--- config.mk ---
export PLATFORM = ihp-sg13g2
export DESIGN_NAME = eviction_buffer
export DESIGN_NICKNAME = d
export VERILOG_FILES = /design/src/rtl/eviction_buffer_pkg.sv /design/src/rtl/evb_fifo.sv /design/src/rtl/eviction_buffer.sv
export SDC_FILE = /design/constraint.sdc
export NUM_CORES = 1
export LEC_CHECK = 0
export BUFFER_PORTS_ARGS = -buffer_cell sg13g2_buf_2
export CORE_MARGIN = 20
export CORE_UTILIZATION = 35
export DETAILED_ROUTE_END_ITERATION = 7
export PLACE_DENSITY = 0.56
export SLEW_MARGIN = 20
export SYNTH_ARGS = -nofsm -noshare
export SYNTH_HDL_FRONTEND = slang
export SYNTH_SLANG_ARGS = --single-unit
--- constraint.sdc ---
create_clock -name clk -period 1.5 [get_ports clk]
set_clock_uncertainty 0.2 [all_clocks]
set_input_delay 0.075 -clock clk [delete_from_list [all_inputs] [get_ports clk]]
set_output_delay 0.075 -clock clk [all_outputs]
set_load 0.005 [all_outputs]
--- src/rtl/eviction_buffer_pkg.sv ---
// Shared types for the L1 write-back eviction buffer.
// Line tags, buffered entry layout and FSM state encoding.
package eviction_buffer_pkg;

    typedef logic [15:0]  lc3b_word;
    typedef logic [127:0] lc3b_8words;
    typedef logic [11:0]  lc3b_line_tag;

    typedef struct packed {
        lc3b_line_tag tag;
        lc3b_8words   data;
    } evb_entry_t;

    typedef enum logic [1:0] {
        IDLE,
        RD_MEM,
        WR_MEM,
        RESP
    } evb_state_t;

    function automatic lc3b_line_tag line_tag(input lc3b_word addr);
        return addr[15:4];
    endfunction

    function automatic lc3b_word line_addr(input lc3b_line_tag tag);
        return {tag, 4'b0000};
    endfunction

endpackage

--- src/rtl/evb_fifo.sv ---
// Circular line store for the eviction buffer.
// Tracks head/tail/count and does a parallel tag lookup.
module evb_fifo
    import eviction_buffer_pkg::*;
#(
    parameter int DEPTH = 2,
    localparam int AW = $clog2(DEPTH)
) (
    input  logic         clk,
    input  logic         rst_n,
    input  logic         push,
    input  lc3b_line_tag push_tag,
    input  lc3b_8words   push_data,
    input  logic         pop,
    input  logic         ovr,
    input  logic [AW-1:0] ovr_idx,
    input  lc3b_8words   ovr_data,
    input  lc3b_line_tag lookup_tag,
    output logic         match,
    output logic [AW-1:0] match_idx,
    output lc3b_8words   match_data,
    output lc3b_line_tag head_tag,
    output lc3b_8words   head_data,
    output logic [AW:0]  count,
    output logic         full,
    output logic         empty
);

    evb_entry_t     entries [DEPTH];
    logic [AW-1:0]  head;
    logic [AW-1:0]  tail;
    logic [DEPTH-1:0] vld;

    // An entry is live when its distance from head is below count.
    always_comb begin
        vld = '0;
        for (int i = 0; i < DEPTH; i++) begin
            vld[i] = ({1'b0, AW'(AW'(i) - head)} < count);
        end
    end

    // Parallel tag compare; coalescing keeps any hit unique.
    always_comb begin
        match     = 1'b0;
        match_idx = '0;
        for (int i = 0; i < DEPTH; i++) begin
            if (vld[i] && entries[i].tag == lookup_tag) begin
                match     = 1'b1;
                match_idx = AW'(i);
            end
        end
    end

    assign match_data = entries[match_idx].data;
    assign head_tag   = entries[head].tag;
    assign head_data  = entries[head].data;
    assign full       = (count == (AW+1)'(DEPTH));
    assign empty      = (count == '0);

    // Line storage: append at tail or rewrite a hit in place.
    always_ff @(posedge clk) begin
        if (push) begin
            entries[tail] <= '{tag: push_tag, data: push_data};
        end
        if (ovr) begin
            entries[ovr_idx].data <= ovr_data;
        end
    end

    // Pointer and occupancy bookkeeping.
    always_ff @(posedge clk) begin
        if (!rst_n) begin
            head  <= '0;
            tail  <= '0;
            count <= '0;
        end else begin
            if (push) begin
                tail <= tail + AW'(1);
            end
            if (pop) begin
                head <= head + AW'(1);
            end
            count <= count + (AW+1)'(push) - (AW+1)'(pop);
        end
    end

endmodule

--- src/rtl/eviction_buffer.sv ---
// Write-back buffer between the L1 cache and physical memory.
// Absorbs evictions, forwards read hits, drains when idle.
module eviction_buffer
    import eviction_buffer_pkg::*;
#(
    parameter int DEPTH = 2
) (
    input  logic         clk,
    input  logic         rst_n,
    input  logic         mem_read,
    input  logic         mem_write,
    input  logic [15:0]  mem_address,
    input  logic [127:0] mem_wdata,
    output logic         mem_resp,
    output logic [127:0] mem_rdata,
    output logic         pmem_read,
    output logic         pmem_write,
    output logic [15:0]  pmem_address,
    output logic [127:0] pmem_wdata,
    input  logic         pmem_resp,
    input  logic [127:0] pmem_rdata
);

    localparam int AW = $clog2(DEPTH);

    evb_state_t     state;
    evb_state_t     state_n;
    logic           resp_n;
    lc3b_8words     rdata_n;
    logic           pread_n;
    logic           pwrite_n;
    lc3b_word       paddr_n;
    lc3b_8words     pwdata_n;

    logic           push;
    logic           pop;
    logic           ovr;
    logic           match;
    logic [AW-1:0]  match_idx;
    lc3b_8words     match_data;
    lc3b_line_tag   head_tag;
    lc3b_8words     head_data;
    logic [AW:0]    count;
    logic           full;
    logic           empty;
    lc3b_line_tag   req_tag;
    logic           unused_low;

    assign req_tag    = line_tag(mem_address);
    assign unused_low = ^{mem_address[3:0], count};

    evb_fifo #(
        .DEPTH(DEPTH)
    ) u_fifo (
        .clk       (clk),
        .rst_n     (rst_n),
        .push      (push),
        .push_tag  (req_tag),
        .push_data (mem_wdata),
        .pop       (pop),
        .ovr       (ovr),
        .ovr_idx   (match_idx),
        .ovr_data  (mem_wdata),
        .lookup_tag(req_tag),
        .match     (match),
        .match_idx (match_idx),
        .match_data(match_data),
        .head_tag  (head_tag),
        .head_data (head_data),
        .count     (count),
        .full      (full),
        .empty     (empty)
    );

    // Next state, next output register values and FIFO controls.
    always_comb begin
        state_n  = state;
        resp_n   = 1'b0;
        rdata_n  = mem_rdata;
        pread_n  = pmem_read;
        pwrite_n = pmem_write;
        paddr_n  = pmem_address;
        pwdata_n = pmem_wdata;
        push     = 1'b0;
        pop      = 1'b0;
        ovr      = 1'b0;
        unique case (state)
            IDLE: begin
                if (mem_write) begin
                    if (match) begin
                        ovr     = 1'b1;
                        resp_n  = 1'b1;
                        state_n = RESP;
                    end else if (!full) begin
                        push    = 1'b1;
                        resp_n  = 1'b1;
                        state_n = RESP;
                    end else begin
                        pwrite_n = 1'b1;
                        paddr_n  = line_addr(head_tag);
                        pwdata_n = head_data;
                        state_n  = WR_MEM;
                    end
                end else if (mem_read) begin
                    if (match) begin
                        rdata_n = match_data;
                        resp_n  = 1'b1;
                        state_n = RESP;
                    end else begin
                        pread_n = 1'b1;
                        paddr_n = line_addr(req_tag);
                        state_n = RD_MEM;
                    end
                end else if (!empty) begin
                    pwrite_n = 1'b1;
                    paddr_n  = line_addr(head_tag);
                    pwdata_n = head_data;
                    state_n  = WR_MEM;
                end
            end
            RD_MEM: begin
                if (pmem_resp) begin
                    rdata_n = pmem_rdata;
                    pread_n = 1'b0;
                    resp_n  = 1'b1;
                    state_n = RESP;
                end
            end
            WR_MEM: begin
                if (pmem_resp) begin
                    pop      = 1'b1;
                    pwrite_n = 1'b0;
                    state_n  = IDLE;
                end
            end
            RESP: begin
                state_n = IDLE;
            end
            default: begin
                state_n = IDLE;
            end
        endcase
    end

    // State and output registers; reset abandons any pmem transfer.
    always_ff @(posedge clk) begin
        if (!rst_n) begin
            state        <= IDLE;
            mem_resp     <= 1'b0;
            mem_rdata    <= '0;
            pmem_read    <= 1'b0;
            pmem_write   <= 1'b0;
            pmem_address <= '0;
            pmem_wdata   <= '0;
        end else begin
            state        <= state_n;
            mem_resp     <= resp_n;
            mem_rdata    <= rdata_n;
            pmem_read    <= pread_n;
            pmem_write   <= pwrite_n;
            pmem_address <= paddr_n;
            pmem_wdata   <= pwdata_n;
        end
    end

endmodule

Word level (Yosys, flattened, before mapping)
Memories as Yosys holds them, arrays and structs flattened. A register that Yosys moved wholly into a read port is not among the register bits.
Cells that the tools add are included.
{"block": "totals", "word_cells": 116, "in_bits": 277, "out_inout_bits": 275, "regBits": 281, "mem_bits_rw": 280, "n_memories": 1}
{"memory": "u_fifo.entries", "depth": 2, "width": 140, "read_ports": 4, "rd_clocked_by_memory_dff": 1, "write_ports": 1, "line_no": "evb_fifo.sv:29", "rtl": "evb_entry_t entries [DEPTH];"}
{"block": "classes", "n_eq_ne": 23, "muxes": 61, "n_addsub": 6, "magnitude_cmp": 2, "reduce_logical": 13}
{"operator": "128-bit 2-to-1 mux", "n": 9}
{"operator": "128-bit one-hot mux with 2 select lines", "n": 1}
{"operator": "140-bit 2-to-1 mux", "n": 1}
{"operator": "140-bit OR reduction", "n": 1}
{"operator": "16-bit 2-to-1 mux", "n": 6}
{"operator": "1-bit 2-to-1 mux", "n": 33}
{"operator": "12-bit equality test", "n": 2}
{"operator": "5-bit AND reduction", "n": 4}
{"operator": "2-bit inequality test (second input constant)", "n": 9}
{"operator": "3-bit inequality test (second input constant)", "n": 5}
{"operator": "2-bit 2-to-1 mux", "n": 7}
{"operator": "2-bit one-hot mux with 4 select lines", "n": 1}
{"operator": "2-bit equality test (second input constant)", "n": 3}
{"operator": "1-bit one-hot mux with 2 select lines", "n": 3}
{"operator": "6-bit AND reduction", "n": 1}
{"operator": "2-bit zero test", "n": 2}
{"operator": "1-bit by 2-bit < comparator with 1-bit output", "n": 2}
{"operator": "2-bit by 1-bit inequality test with 1-bit output (second input constant)", "n": 2}
{"operator": "4-bit inequality test (second input constant)", "n": 1}
{"operator": "2-bit nonzero test", "n": 2}
{"operator": "3-bit AND reduction", "n": 1}
{"operator": "1-bit adder (second input constant)", "n": 2}
{"operator": "2-bit by 1-bit adder with 2-bit output", "n": 1}
{"operator": "2-bit by 1-bit equality test with 1-bit output (second input constant)", "n": 1}
{"operator": "3 further kinds", "n": 5}

Logic depth before layout (Yosys ltp)
Gate-level depths: netlist (run 1).
{"block": "logic_depth", "word_depth": 12, "mapped_depth": 12, "mapped_depth_nobuf": 6}

By module
Synthesis (run 1) repeated with hierarchy kept, for this count alone.
{"block": "hier_totals", "hier_cells": 3348, "hier_area_um2": 56783.4}
{"module": "evb_fifo", "seq_area_each_um2": 13961.8, "n_inst": 1, "area_per_inst_um2": 30741.4, "cells_each": 1817}
{"module": "eviction_buffer", "seq_area_each_um2": 13373.9, "n_inst": 1, "area_per_inst_um2": 26042.0, "cells_each": 1531}

Worst setup path after synthesis (run 1)
No wires, ideal clock.
{"block": "synth_path", "path_kind": "register -> register", "start": "memory u_fifo.entries[1][133] in the netlist's numbering", "end": "register mem_rdata[0]", "arrival_ns": 1.267, "period_less_slack_ns": 1.595, "path_buffers": 5, "setup_ns": 0.128, "path_slack_ns": -0.095, "stages_incl_launch_ff": 12, "required_ns": 1.172, "path_cell_list": "dfrbpq_1 xor2_1 nor4_2 and4_1 buf_8 nor2_2 buf_8 a21o_1 buf_8 buf_16 buf_16 o21ai_1"}
{"element": "start, declared", "line_no": "evb_fifo.sv:29"}
{"element": "end signal, assigned", "line_no": "eviction_buffer.sv:158", "rtl": "mem_rdata <= rdata_n;"}
{"element": "end, declared", "line_no": "eviction_buffer.sv:15", "rtl": "output logic [127:0] mem_rdata,"}

Worst setup path after layout (run 1)
{"block": "layout_path", "start": "input mem_address[12]", "end": "register mem_rdata[119]"}
{"block": "layout_between", "elab_chain_len": 8, "elab_cells_between_ends": 14, "cone_classes": "3 x eq/ne; 7 x mux; 3 x reduce/logical; 1 x memory"}
{"element": "start, declared", "line_no": "eviction_buffer.sv:12", "rtl": "input logic [15:0] mem_address,"}
{"element": "12-bit equality test", "line_no": "evb_fifo.sv:47", "rtl": "if (vld[i] && entries[i].tag == lookup_tag) begin"}
{"element": "1-bit logical AND", "line_no": "evb_fifo.sv:47"}
{"element": "1-bit 2-to-1 mux", "line_no": "evb_fifo.sv:47"}
{"element": "memory read 2 x 140 bit"}
{"element": "128-bit 2-to-1 mux", "line_no": "eviction_buffer.sv:105", "rtl": "if (match) begin"}
{"element": "128-bit 2-to-1 mux", "line_no": "eviction_buffer.sv:104", "rtl": "end else if (mem_read) begin"}
{"element": "128-bit 2-to-1 mux", "line_no": "eviction_buffer.sv:89", "rtl": "if (mem_write) begin"}
{"element": "128-bit one-hot mux with 2 select lines", "line_no": "eviction_buffer.sv:87", "rtl": "unique case (state)"}
Several ways; a longest one is shown, not always the timed one. The select of a mux whose other input is x is not followed.
A chain may end at the register's enable or synchronous reset.

==> impl_metrics.env, run 1 <==
export IMPL_syn_avg_cell_area_sq_um=19.9
export IMPL_cts_max_level=4
export IMPL_arrival_ns=1.91
export IMPL_use_metal2_pct=22.9
export IMPL_crit_path_start_kind="input pin"
export IMPL_synth_distinct_cells=36
export IMPL_pre_cts_slack_ns=-0.462
export IMPL_placed_area_sq_um=64100
export IMPL_clock_sinks=558
export IMPL_core_area_sq_um=145000
export IMPL_antenna_cells=0
export IMPL_yosysSeqAreaShare_pct=53.3
export IMPL_internal_power_mw=44.4
export IMPL_syn2layout_area_growth_pct=50.6
export IMPL_io_pins=552
export IMPL_ir_worst_vdd_uv=11200
export IMPL_slew_limit_headroom_pct=88.0
export IMPL_grt_pass1_wl_um=192000
export IMPL_tapCellCount=0
export IMPL_power_leakage_nw=4970
export IMPL_rsz0062_at_grt="true"
export IMPL_holdCritPathClass="reg2reg"
export IMPL_p_comb_share_pct=24.3
export IMPL_slowest_delay_ns=0.40
export IMPL_post_layout_nonfiller_instances=4370
export IMPL_grt_use_metal4_pct=0.0397
export IMPL_p_sw_share_pct=21.8
export IMPL_via_per_inst=5.38
export IMPL_drive_gt1_share_pct=26.4
export IMPL_finalSetupTns_ns=-182.18
export IMPL_die_x_um=423
export IMPL_cp_required_ns=1.51
export IMPL_seq_power_share_pct=50.9
export IMPL_worstRegToRegCells=11
export IMPL_fanout_violations=1
export IMPL_grt_overflow_total=0
export IMPL_clkPwrFrac_pct=24.8
export IMPL_fmax_ghz=0.524
export IMPL_grt_busiest_layer="Metal2"
export IMPL_cts_made_buffers=87
export IMPL_wl_um=135000
export IMPL_cap_violations=0
export IMPL_clk_path_buf_depth=3
export IMPL_tightest_slew_ns=0.300
export IMPL_critPathBufInv=9
export IMPL_cp_slowest_cell="dlygate4sd3_1"
export IMPL_core_rowCount=100
export IMPL_cts_tree="built"
export IMPL_regToRegSetupSlack_ns=-0.35
export IMPL_crit_type="in2reg"
export IMPL_portBuffers=543
export IMPL_powerDensity_nw_per_um2=736
export IMPL_cp_end_kind="flip-flop"
export IMPL_syn_inst=2583
export IMPL_initial_core_util_pct=35.5
export IMPL_yosys_warnings=1
export IMPL_netlist_area_sq_um=51300
export IMPL_design_area_sq_um=77200
export IMPL_grt_metal3_usage_pct=15.5
export IMPL_dr_pass1_iters=5
export IMPL_grt_use_total_pct=9.43
export IMPL_outcome="finished, violations left"
export IMPL_drc=0
export IMPL_post_drt_wl_per_cell_um=30.9
export IMPL_dp_cells=3936
export IMPL_cts_clk_slew_worst_paths_ns=0.03
export IMPL_grt_pass1_vias=24654
export IMPL_crit_chain="buf_2 -> dlygate4sd3_1 -> buf_2 -> xor2_1 -> buf_1 -> nor3_1 -> nand4_1 -> buf_4 -> buf_4 -> buf_16 -> buf_8 -> buf_8 -> mux2_1 -> a21oi_1 -> o21ai_1"
export IMPL_fin_crit_ns=1.91
export IMPL_worst_path_dominant_cell_family="buffers and inverters"
export IMPL_setup_violations=556
export IMPL_finalHoldViolCount=0
export IMPL_die_area_sq_um=179000
export IMPL_crit_fanout=8
export IMPL_nNetsFinal=4638
export IMPL_fin_ws_ns=-0.407
export IMPL_cts_root_buf="buf_16"
export IMPL_grt_max_degree=17
export IMPL_route_vias_total=23495
export IMPL_clock_latency_ns=0.34
export IMPL_cp_depth=15
export IMPL_p_sw_mw=12.4
export IMPL_antenna_left=0
export IMPL_violations="fanout limit, setup timing"
export IMPL_final_core_util_pct=53.4
export IMPL_antenna_found_initial=1
export IMPL_synth_ff_type="dfrbpq_1"
export IMPL_gp_congestion=0.575
export IMPL_dp_hpwl_um=105000
export IMPL_holdPathStages=2
export IMPL_drt_initial_drc_count=1057
export IMPL_ys_ff_latch=558
export IMPL_min_period_over_period_pct=127
export IMPL_drv_slew=0
export IMPL_die_h_um=423
[metal layers]
layer | part of all wire [%] | routed length, um
Metal5 | 0.018 | 24
Metal4 | 1.5 | 2080
Metal3 | 45 | 60100
Metal2 | 54 | 72700
[what timing repair did]
item	4_1_cts	5_1_grt
endpoints found under the hold margin	431	4
hold buffers	281	2
setup buffers	24	34
gates resized for setup	111	188
endpoints found under the setup margin	556	556
pin swaps	16	85
[layout by cell type, fill, tap and decap left out, drive strengths merged, types with 35 or more instances in the layout]
master | netlist | final
dfrbpq | 558 | 558
tiehi | 1 | 558
nor2 | 35 | 35
buf | 256 | 1199
a21oi | 288 | 288
o21ai | 534 | 534
and2 | 130 | 130
dlygate4sd3 | 0 | 283
nand2b | 134 | 134
mux2 | 408 | 408
or2 | 132 | 132
[kinds of logic after synthesis]
kind of cell / Yosys count / synth area share (%)
AND/OR/NAND/NOR: 502 / 8.90
buffers and inverters: 261 / 7.68
XOR/XNOR: 25 / 0.707
multiplexers: 408 / 14.4
other: 2 / 0.0283
AO/OA/AOI/OAI: 827 / 15.0
flip-flops: 558 / 53.3
[worst paths after layout]
check                                        start                     endpoint
setup / recovery                   mem_address[12]  mem_rdata[119]$_SDFFE_PN0P_
hold / removal              pmem_read$_SDFFE_PN0P_       pmem_read$_SDFFE_PN0P_
setup reg to reg  u_fifo.entries[0][138]$_DFFE_PP_  pmem_wdata[83]$_SDFFE_PN0P_
hold reg to reg             pmem_read$_SDFFE_PN0P_       pmem_read$_SDFFE_PN0P_
[cell type report]
type                       instances  area (sq um)
tie                              562          4080
sequential                       558         27300
timing repair buffer            1385         20700
clock inverter                     1          7.26
multi-input combinational       1762         20700
fill                            7693         67400
inverter                           5          29.0
clock buffer                      97          4400
[state kept, by name, summed over array words and instances (netlist names), named ones only]
register,flops
u_fifo.head,1
pmem_read,1
mem_resp,1
mem_rdata,128
u_fifo.tail,1
u_fifo.count,2
state,2
pmem_wdata,128
u_fifo.entries,280
pmem_write,1
pmem_address,12
[metrics by stage]
stage	hold slack (ns)	power (mW)
2_1_floorplan	0.00621	36.5
3_3_place_gp	0.0777	41.0
3_5_place_dp	0.0769	41.1
4_1_cts	0.000177	56.2
5_1_grt	0.0129	59.1
6_report	0.0844	56.8
[power groups by stage]
stage,sequential [mW],combinational [mW],clock (mW)
after floorplan,28.3,8.21,0
after global placement,29.0,12.0,0
after detailed placement,29.1,12.0,0
after CTS,29.0,13.0,14.3
after global routing,29.4,14.9,14.8
final,28.9,13.8,14.1
[synth_stat cells (22+ instances only)]
master	instances	area [sq um]
or2_1	132	1200
xor2_1	24	348
nand2_1	22	160
o21ai_1	534	4840
buf_2	63	572
buf_1	88	639
buf_4	33	479
buf_16	24	1090
nor2_1	34	247
mux2_1	408	7400
buf_8	48	1130
dfrbpq_1	558	27300
a21oi_1	260	2360
a21oi_2	28	406
and2_1	130	1180
nand2b_1	134	1220
[worst reg2reg max path, delay by kind of cell (launching register included)]
family	cells	stage delay, ns
flops	1	0.19
compound gates	1	0.06
simple gates	4	0.64
xor+xnor	1	0.11
buf+inv	5	0.53
Power figures use the tool's default switching activity.
==> run 2: changes to the inputs <==
BUFFER_PORTS_ARGS = not set   (was -buffer_cell sg13g2_buf_2)
DONT_BUFFER_PORTS = 1   (was not set)
GPL_ROUTABILITY_DRIVEN = 0   (was not set)
PLACE_DENSITY = 0.51   (was 0.56)
==> run 2 against run 1 <==
  * The run ends with hold timing, fanout limit, setup timing unresolved
  * Sequential cell count unchanged
  * Via count shrank 5.2%
  * Power decreased by 1.1%
  * Sequential share of layout area up 2.1 points
  * Largest power group unchanged
  * Highest routed layer unchanged
==> impl_metrics.env, run 2 (synthesis results as in run 1) <==
export IMPL_outcome="finished, violations left"
export IMPL_violations="hold timing, fanout limit, setup timing"
export IMPL_drc=0
export IMPL_cap_violations=0
export IMPL_drive_gt1_share_pct=16.7
export IMPL_metal2Wirelength_um=72700
export IMPL_fmax_ghz=0.542
export IMPL_grt_busiest_layer="Metal2"
export IMPL_r2r_end="mem_rdata[110]$_SDFFE_PN0P_"
export IMPL_drt_initial_drc_count=994
export IMPL_ir_worst_vdd_uv=9750
export IMPL_grt_use_total_pct=9.49
export IMPL_whs_ns=-0.0743
export IMPL_finalSetupTns_ns=-142.36
export IMPL_metal3WireLength_um=62000
export IMPL_cts_max_level=4
export IMPL_cts_made_buffers=87
export IMPL_layout_common_cells="tiehi (558), dfrbpq_1 (556), o21ai_1 (534), mux2_1 (392), dlygate4sd3_1 (350)"
export IMPL_io_pins=552
export IMPL_via_per_inst=5.77
export IMPL_tapCellCount=0
export IMPL_cp_required_ns=1.51
export IMPL_crit_start="u_fifo.entries[0][139]$_DFFE_PP_"
export IMPL_clock_sinks=558
export IMPL_pre_cts_slack_ns=-0.458
export IMPL_grt_pass1_vias=23242
export IMPL_fin_crit_ns=1.84
export IMPL_holdPathStages=5
export IMPL_p_sw_share_pct=22.4
export IMPL_tightest_slew_ns=0.708
export IMPL_dr_pass1_iters=5
export IMPL_power_leakage_nw=5210
export IMPL_post_drt_wl_per_cell_um=35.6
export IMPL_fanout_violations=6
export IMPL_nNetsFinal=4128
export IMPL_grt_metal3_usage_pct=15.6
export IMPL_arrival_ns=1.85
export IMPL_p_comb_share_pct=22.7
export IMPL_worstReg2RegStart="u_fifo.entries[0][139]$_DFFE_PP_"
export IMPL_regToRegSetupSlack_ns=-0.34
export IMPL_cts_root_buf="buf_16"
export IMPL_crit_path_start_kind="flip-flop"
export IMPL_p_sw_mw=12.6
export IMPL_route_vias_total=22263
export IMPL_worstRegToRegCells=11
export IMPL_largest_reg_flops=280
export IMPL_die_x_um=423
export IMPL_clkPwrFrac_pct=25.2
export IMPL_antenna_found_initial=0
export IMPL_crit_fanout=8
export IMPL_setup_violations=555
export IMPL_crit_path_end="mem_rdata[110]$_SDFFE_PN0P_"
export IMPL_holdCritPathClass="in2reg"
export IMPL_slew_limit_headroom_pct=71.8
export IMPL_crit_type="reg2reg"
export IMPL_metal4WireLength_um=2510
export IMPL_reg_largest_list="u_fifo.entries (280), mem_rdata (128), pmem_wdata (128)"
export IMPL_syn2layout_area_growth_pct=42.1
export IMPL_finalHoldViolCount=28
export IMPL_internal_power_mw=43.6
export IMPL_dp_cells=3357
export IMPL_final_common_cell="tiehi"
export IMPL_regMostFlops="u_fifo.entries"
export IMPL_clock_latency_ns=0.34
export IMPL_grt_overflow_total=0
export IMPL_min_period_over_period_pct=123
export IMPL_core_rowCount=100
export IMPL_die_area_sq_um=179000
export IMPL_grt_pass1_wl_um=192000
export IMPL_wl_um=137000
export IMPL_post_layout_nonfiller_instances=3860
export IMPL_core_area_sq_um=145000
export IMPL_powerDensity_nw_per_um2=771
export IMPL_die_h_um=423
export IMPL_clk_path_buf_depth=3
export IMPL_antenna_left=0
export IMPL_portBuffers=0
export IMPL_dp_hpwl_um=106000
export IMPL_seq_power_share_pct=52.1
export IMPL_fillerInstances=7757
export IMPL_antenna_cells=0
export IMPL_grt_max_degree=158
export IMPL_cp_end_kind="flip-flop"
export IMPL_use_metal2_pct=22.9
export IMPL_fin_ws_ns=-0.345
export IMPL_cts_clk_slew_worst_paths_ns=0.03
export IMPL_grt_use_metal4_pct=0.117
export IMPL_drv_slew=0
export IMPL_cts_tree="built"
export IMPL_rsz0062_at_grt="true"
export IMPL_initial_core_util_pct=35.5
-- run 2: changes by cell type in the layout (fill, tap and decap cells not counted), moves of 3 or more --
| cell | before | now |
|---|---|---|
| buf_16 | 226 | 217 |
| mux2_2 | 3 | 16 |
| a21oi_1 | 143 | 130 |
| buf_1 | 216 | 172 |
| buf_8 | 106 | 103 |
| dfrbpq_1 | 553 | 556 |
| a21oi_2 | 145 | 158 |
| dlygate4sd3_1 | 283 | 350 |
| dfrbpq_2 | 5 | 2 |
| buf_2 | 607 | 88 |
| mux2_1 | 405 | 392 |
-- run 2: through the flow --
stage | instance area (sq um) | hold WS (ns) | util (%) | power, mW
after global placement | 58800 | 0.00756 | 40.6 | 40.1
after floorplan | 56500 | 0.00621 | - | 36.5
after CTS | 70900 | -0.383 | 49.0 | 55.9
final | 72900 | -0.0743 | 50.4 | 56.2
after detailed placement | 58800 | 0.00812 | 40.6 | 40.3
after global routing | 72900 | -0.00259 | 50.4 | 58.4
-- run 2: repair_timing --
| item | CTS | global route |
|---|---|---|
| endpoints found under the setup margin | 556 | 556 |
| endpoints found under the hold margin | 558 | 69 |
| setup buffers | 25 | 33 |
| pin swaps | 92 | 86 |
| gates resized for setup | 170 | 142 |
| hold buffers | 343 | 12 |
-- run 2: power groups by stage --
stage	logic, mW	clock network [mW]	registers, mW
2_1_floorplan	8.21	0	28.3
3_3_place_gp	10.7	0	29.3
3_5_place_dp	10.9	0	29.5
4_1_cts	12.2	14.3	29.3
5_1_grt	13.8	14.9	29.7
6_report	12.8	14.1	29.3
-- run 2: critical path: stages (launching register included) --
cell      delay [ns]
dfrbpq_2        0.18
xor2_1          0.10
nor4_2          0.21
and4_2          0.25
buf_2           0.10
nor2_2          0.03
a21o_1          0.16
buf_16          0.12
buf_1           0.11
buf_16          0.09
buf_16          0.07
o21ai_1         0.08
-- run 2: metal layers --
metal | vias up | share of wire, %
Metal5 | - | 0.082
Metal4 | 8 | 1.8
Metal3 | 408 | 45
Metal2 | 10374 | 53
Metal1 | 11473 | -
-- run 2: how the worst min path moves through the flow --
stage / from / slack, ns / endpoint
2_1_floorplan: mem_wdata[107] / 0.006 / u_fifo.entries[1][107]$_DFFE_PP_
3_3_place_gp: mem_wdata[64] / 0.008 / u_fifo.entries[0][64]$_DFFE_PP_
3_5_place_dp: mem_wdata[61] / 0.008 / u_fifo.entries[0][61]$_DFFE_PP_
4_1_cts: rst_n / -0.38 / pmem_wdata[114]$_SDFFE_PN0P_
5_1_grt: rst_n / -0.003 / mem_rdata[17]$_SDFFE_PN0P_
6_report: rst_n / -0.07 / pmem_wdata[7]$_SDFFE_PN0P_
-- run 2: layout make-up --
cell class | count | area, sq um | area share, %
Multi-Input combinational cell | 1762 | 20800 | 28.5
Tie cell | 562 | 4080 | 5.60
Clock inverter | 1 | 7.26 | 0.00996
Inverter | 5 | 29.0 | 0.0398
Sequential cell | 558 | 27300 | 37.5
Clock buffer | 97 | 4400 | 6.04
Timing Repair Buffer | 875 | 16200 | 22.3
==> run 3: changes to the inputs <==
CORE_ASPECT_RATIO = 0.5   (was not set)
==> run 3 against run 2 <==
  * The flow still finishes with violations (hold timing, fanout limit, setup timing)
  * First-iteration DRC count grew 4.5%
  * Non-clock buffer count rose by 22
  * Global-route usage decreased by 0.27 points
  * Register-to-register slack about the same
  * Largest power group unchanged
  * Sequential power about the same
  * Core utilization rose by 0.18 points
==> impl_metrics.env, run 3 (synthesis results as in run 1) <==
export IMPL_outcome="finished, violations left"
export IMPL_violations="hold timing, fanout limit, setup timing"
export IMPL_cap_violations=0
export IMPL_drv_slew=0
export IMPL_fin_crit_ns=1.85
export IMPL_grt_pass1_wl_um=189000
export IMPL_cts_root_buf="buf_16"
export IMPL_crit_path_start_kind="flip-flop"
export IMPL_layout_common_cells="tiehi (558), dfrbpq_1 (554), o21ai_1 (534), mux2_1 (387), dlygate4sd3_1 (382)"
export IMPL_die_area_sq_um=181000
export IMPL_drive_gt1_share_pct=16.0
export IMPL_core_area_sq_um=143000
export IMPL_cts_made_buffers=87
export IMPL_crit_type="reg2reg"
export IMPL_crit_start="u_fifo.entries[1][132]$_DFFE_PP_"
export IMPL_cp_required_ns=1.51
export IMPL_io_pins=552
export IMPL_final_common_cell="tiehi"
export IMPL_ir_worst_vdd_uv=15500
export IMPL_dp_hpwl_um=102000
export IMPL_worstRegToRegCells=11
export IMPL_tapCellCount=0
export IMPL_drt_initial_drc_count=1039
export IMPL_post_layout_nonfiller_instances=3882
export IMPL_power_leakage_nw=5120
export IMPL_via_per_inst=5.77
export IMPL_antenna_left=0
export IMPL_worstReg2RegStart="u_fifo.entries[1][132]$_DFFE_PP_"
export IMPL_grt_use_total_pct=9.22
export IMPL_clock_latency_ns=0.36
export IMPL_cp_slowest_cell="dfrbpq_1"
export IMPL_arrival_ns=1.86
export IMPL_r2r_end="mem_rdata[26]$_SDFFE_PN0P_"
export IMPL_die_h_um=311
export IMPL_pre_cts_slack_ns=-0.395
export IMPL_wl_um=134000
export IMPL_grt_pass1_vias=22935
export IMPL_cts_tree="built"
export IMPL_core_rowCount=70
export IMPL_die_x_um=581
export IMPL_crit_fanout=8
export IMPL_initial_core_util_pct=35.8
export IMPL_nNetsFinal=4150
export IMPL_powerDensity_nw_per_um2=773
export IMPL_dp_cells=3354
export IMPL_crit_chain="xor2_1 -> buf_1 -> nor4_2 -> nand4_1 -> buf_4 -> buf_16 -> buf_16 -> buf_4 -> mux2_1 -> a21oi_1 -> o21ai_1"
export IMPL_cp_end_kind="flip-flop"
export IMPL_post_drt_wl_per_cell_um=34.6
export IMPL_portBuffers=0
export IMPL_route_vias_total=22400
export IMPL_fanout_violations=4
export IMPL_regToRegSetupSlack_ns=-0.35
export IMPL_fin_ws_ns=-0.345
export IMPL_crit_path_end="mem_rdata[26]$_SDFFE_PN0P_"
export IMPL_fmax_ghz=0.542
export IMPL_cts_max_level=4
export IMPL_syn2layout_area_growth_pct=41.2
export IMPL_largest_reg_flops=280
export IMPL_rsz0062_at_grt="true"
export IMPL_clk_path_buf_depth=3
export IMPL_whs_ns=-0.239
export IMPL_cts_clk_slew_worst_paths_ns=0.02
export IMPL_min_period_over_period_pct=123
export IMPL_reg_largest_list="u_fifo.entries (280), mem_rdata (128), pmem_wdata (128)"
export IMPL_slowest_delay_ns=0.18
export IMPL_setup_violations=556
export IMPL_metal3WireLength_um=51000
export IMPL_antenna_cells=0
export IMPL_finalHoldViolCount=16
export IMPL_slew_limit_headroom_pct=87.9
export IMPL_regMostFlops="u_fifo.entries"
export IMPL_drc=0
export IMPL_finalSetupTns_ns=-146.72
export IMPL_grt_overflow_total=0
export IMPL_holdCritPathClass="in2reg"
export IMPL_metal2Wirelength_um=80100
export IMPL_dr_pass1_iters=5
export IMPL_tightest_slew_ns=0.303
export IMPL_antenna_found_initial=1
export IMPL_fillerInstances=7712
export IMPL_clock_sinks=558
export IMPL_metal4WireLength_um=3250
export IMPL_grt_max_degree=158
run 3: changes by cell type in the layout (fill, tap and decap cells not counted), sizes merged:
cell,delta
dlygate4sd3,+32
buf,-10
run 3: how the worst min path moves through the flow:
stage | start | endpoint | slack, ns | cells after the start
6_report | mem_write | mem_resp$_SDFF_PN0_ | -0.24 | 3
5_1_grt | mem_write | mem_resp$_SDFF_PN0_ | -0.36 | 3
4_1_cts | rst_n | pmem_wdata[123]$_SDFFE_PN0P_ | -0.37 | 2
3_5_place_dp | mem_wdata[72] | u_fifo.entries[0][72]$_DFFE_PP_ | 0.008 | 1
3_3_place_gp | mem_wdata[70] | u_fifo.entries[0][70]$_DFFE_PP_ | 0.008 | 1
2_1_floorplan | mem_wdata[107] | u_fifo.entries[1][107]$_DFFE_PP_ | 0.006 | 1
run 3: worst max-delay path, delay by kind of cell (launching register included):
family | cells | cell delay [ns]
buf+inv | 5 | 0.53
compound gates | 2 | 0.22
simple gates | 2 | 0.28
flops | 1 | 0.18
xor+xnor | 1 | 0.12
mux | 1 | 0.16
run 3: metrics by stage:
stage	hold slack, ns	utilization, %	area (sq um)	power [mW]
final	-0.239	50.6	72400	56.0
after CTS	-0.373	49.9	71500	56.0
after global routing	-0.358	50.6	72400	58.2
after detailed placement	0.00785	40.8	58400	40.1
after floorplan	0.00621	-	56500	36.5
after global placement	0.00758	40.8	58400	39.9
run 3: cell type report:
| cell class | count | area (sq um) | area share [%] |
|---|---|---|---|
| clock buffer | 97 | 4400 | 6.08 |
| tie | 562 | 4080 | 5.63 |
| multi-input combinational | 1762 | 20700 | 28.6 |
| timing repair buffer | 897 | 15800 | 21.8 |
| clock inverter | 1 | 7.26 | 0.0100 |
| sequential | 558 | 27300 | 37.8 |
| inverter | 5 | 29.0 | 0.0401 |
run 3: what timing repair did:
| item | 4_1_cts | 5_1_grt |
|---|---|---|
| endpoints found under the setup margin | 555 | 556 |
| pin swaps | 68 | 12 |
| hold buffers | 358 | 27 |
| setup buffers | 33 | 17 |
| resized for setup | 231 | 30 |
| endpoints found under the hold margin | 558 | 114 |
run 3: layer usage:
metal	global-route usage [%]	share of wire (%)	vias to the layer above
Metal1	-	-	11501
Metal2	24.6	60	10487
Metal3	13.1	38	412
Metal4	0.215	2.4	0
Metal5	0	0	-
run 3: where the power goes:
| part | internal (mW) | total [mW] | switching, mW |
|---|---|---|---|
| registers | 26.7 | 29.2 | 2.45 |
| logic | 7.52 | 12.6 | 5.05 |
| clock network | 9.39 | 14.3 | 4.86 |
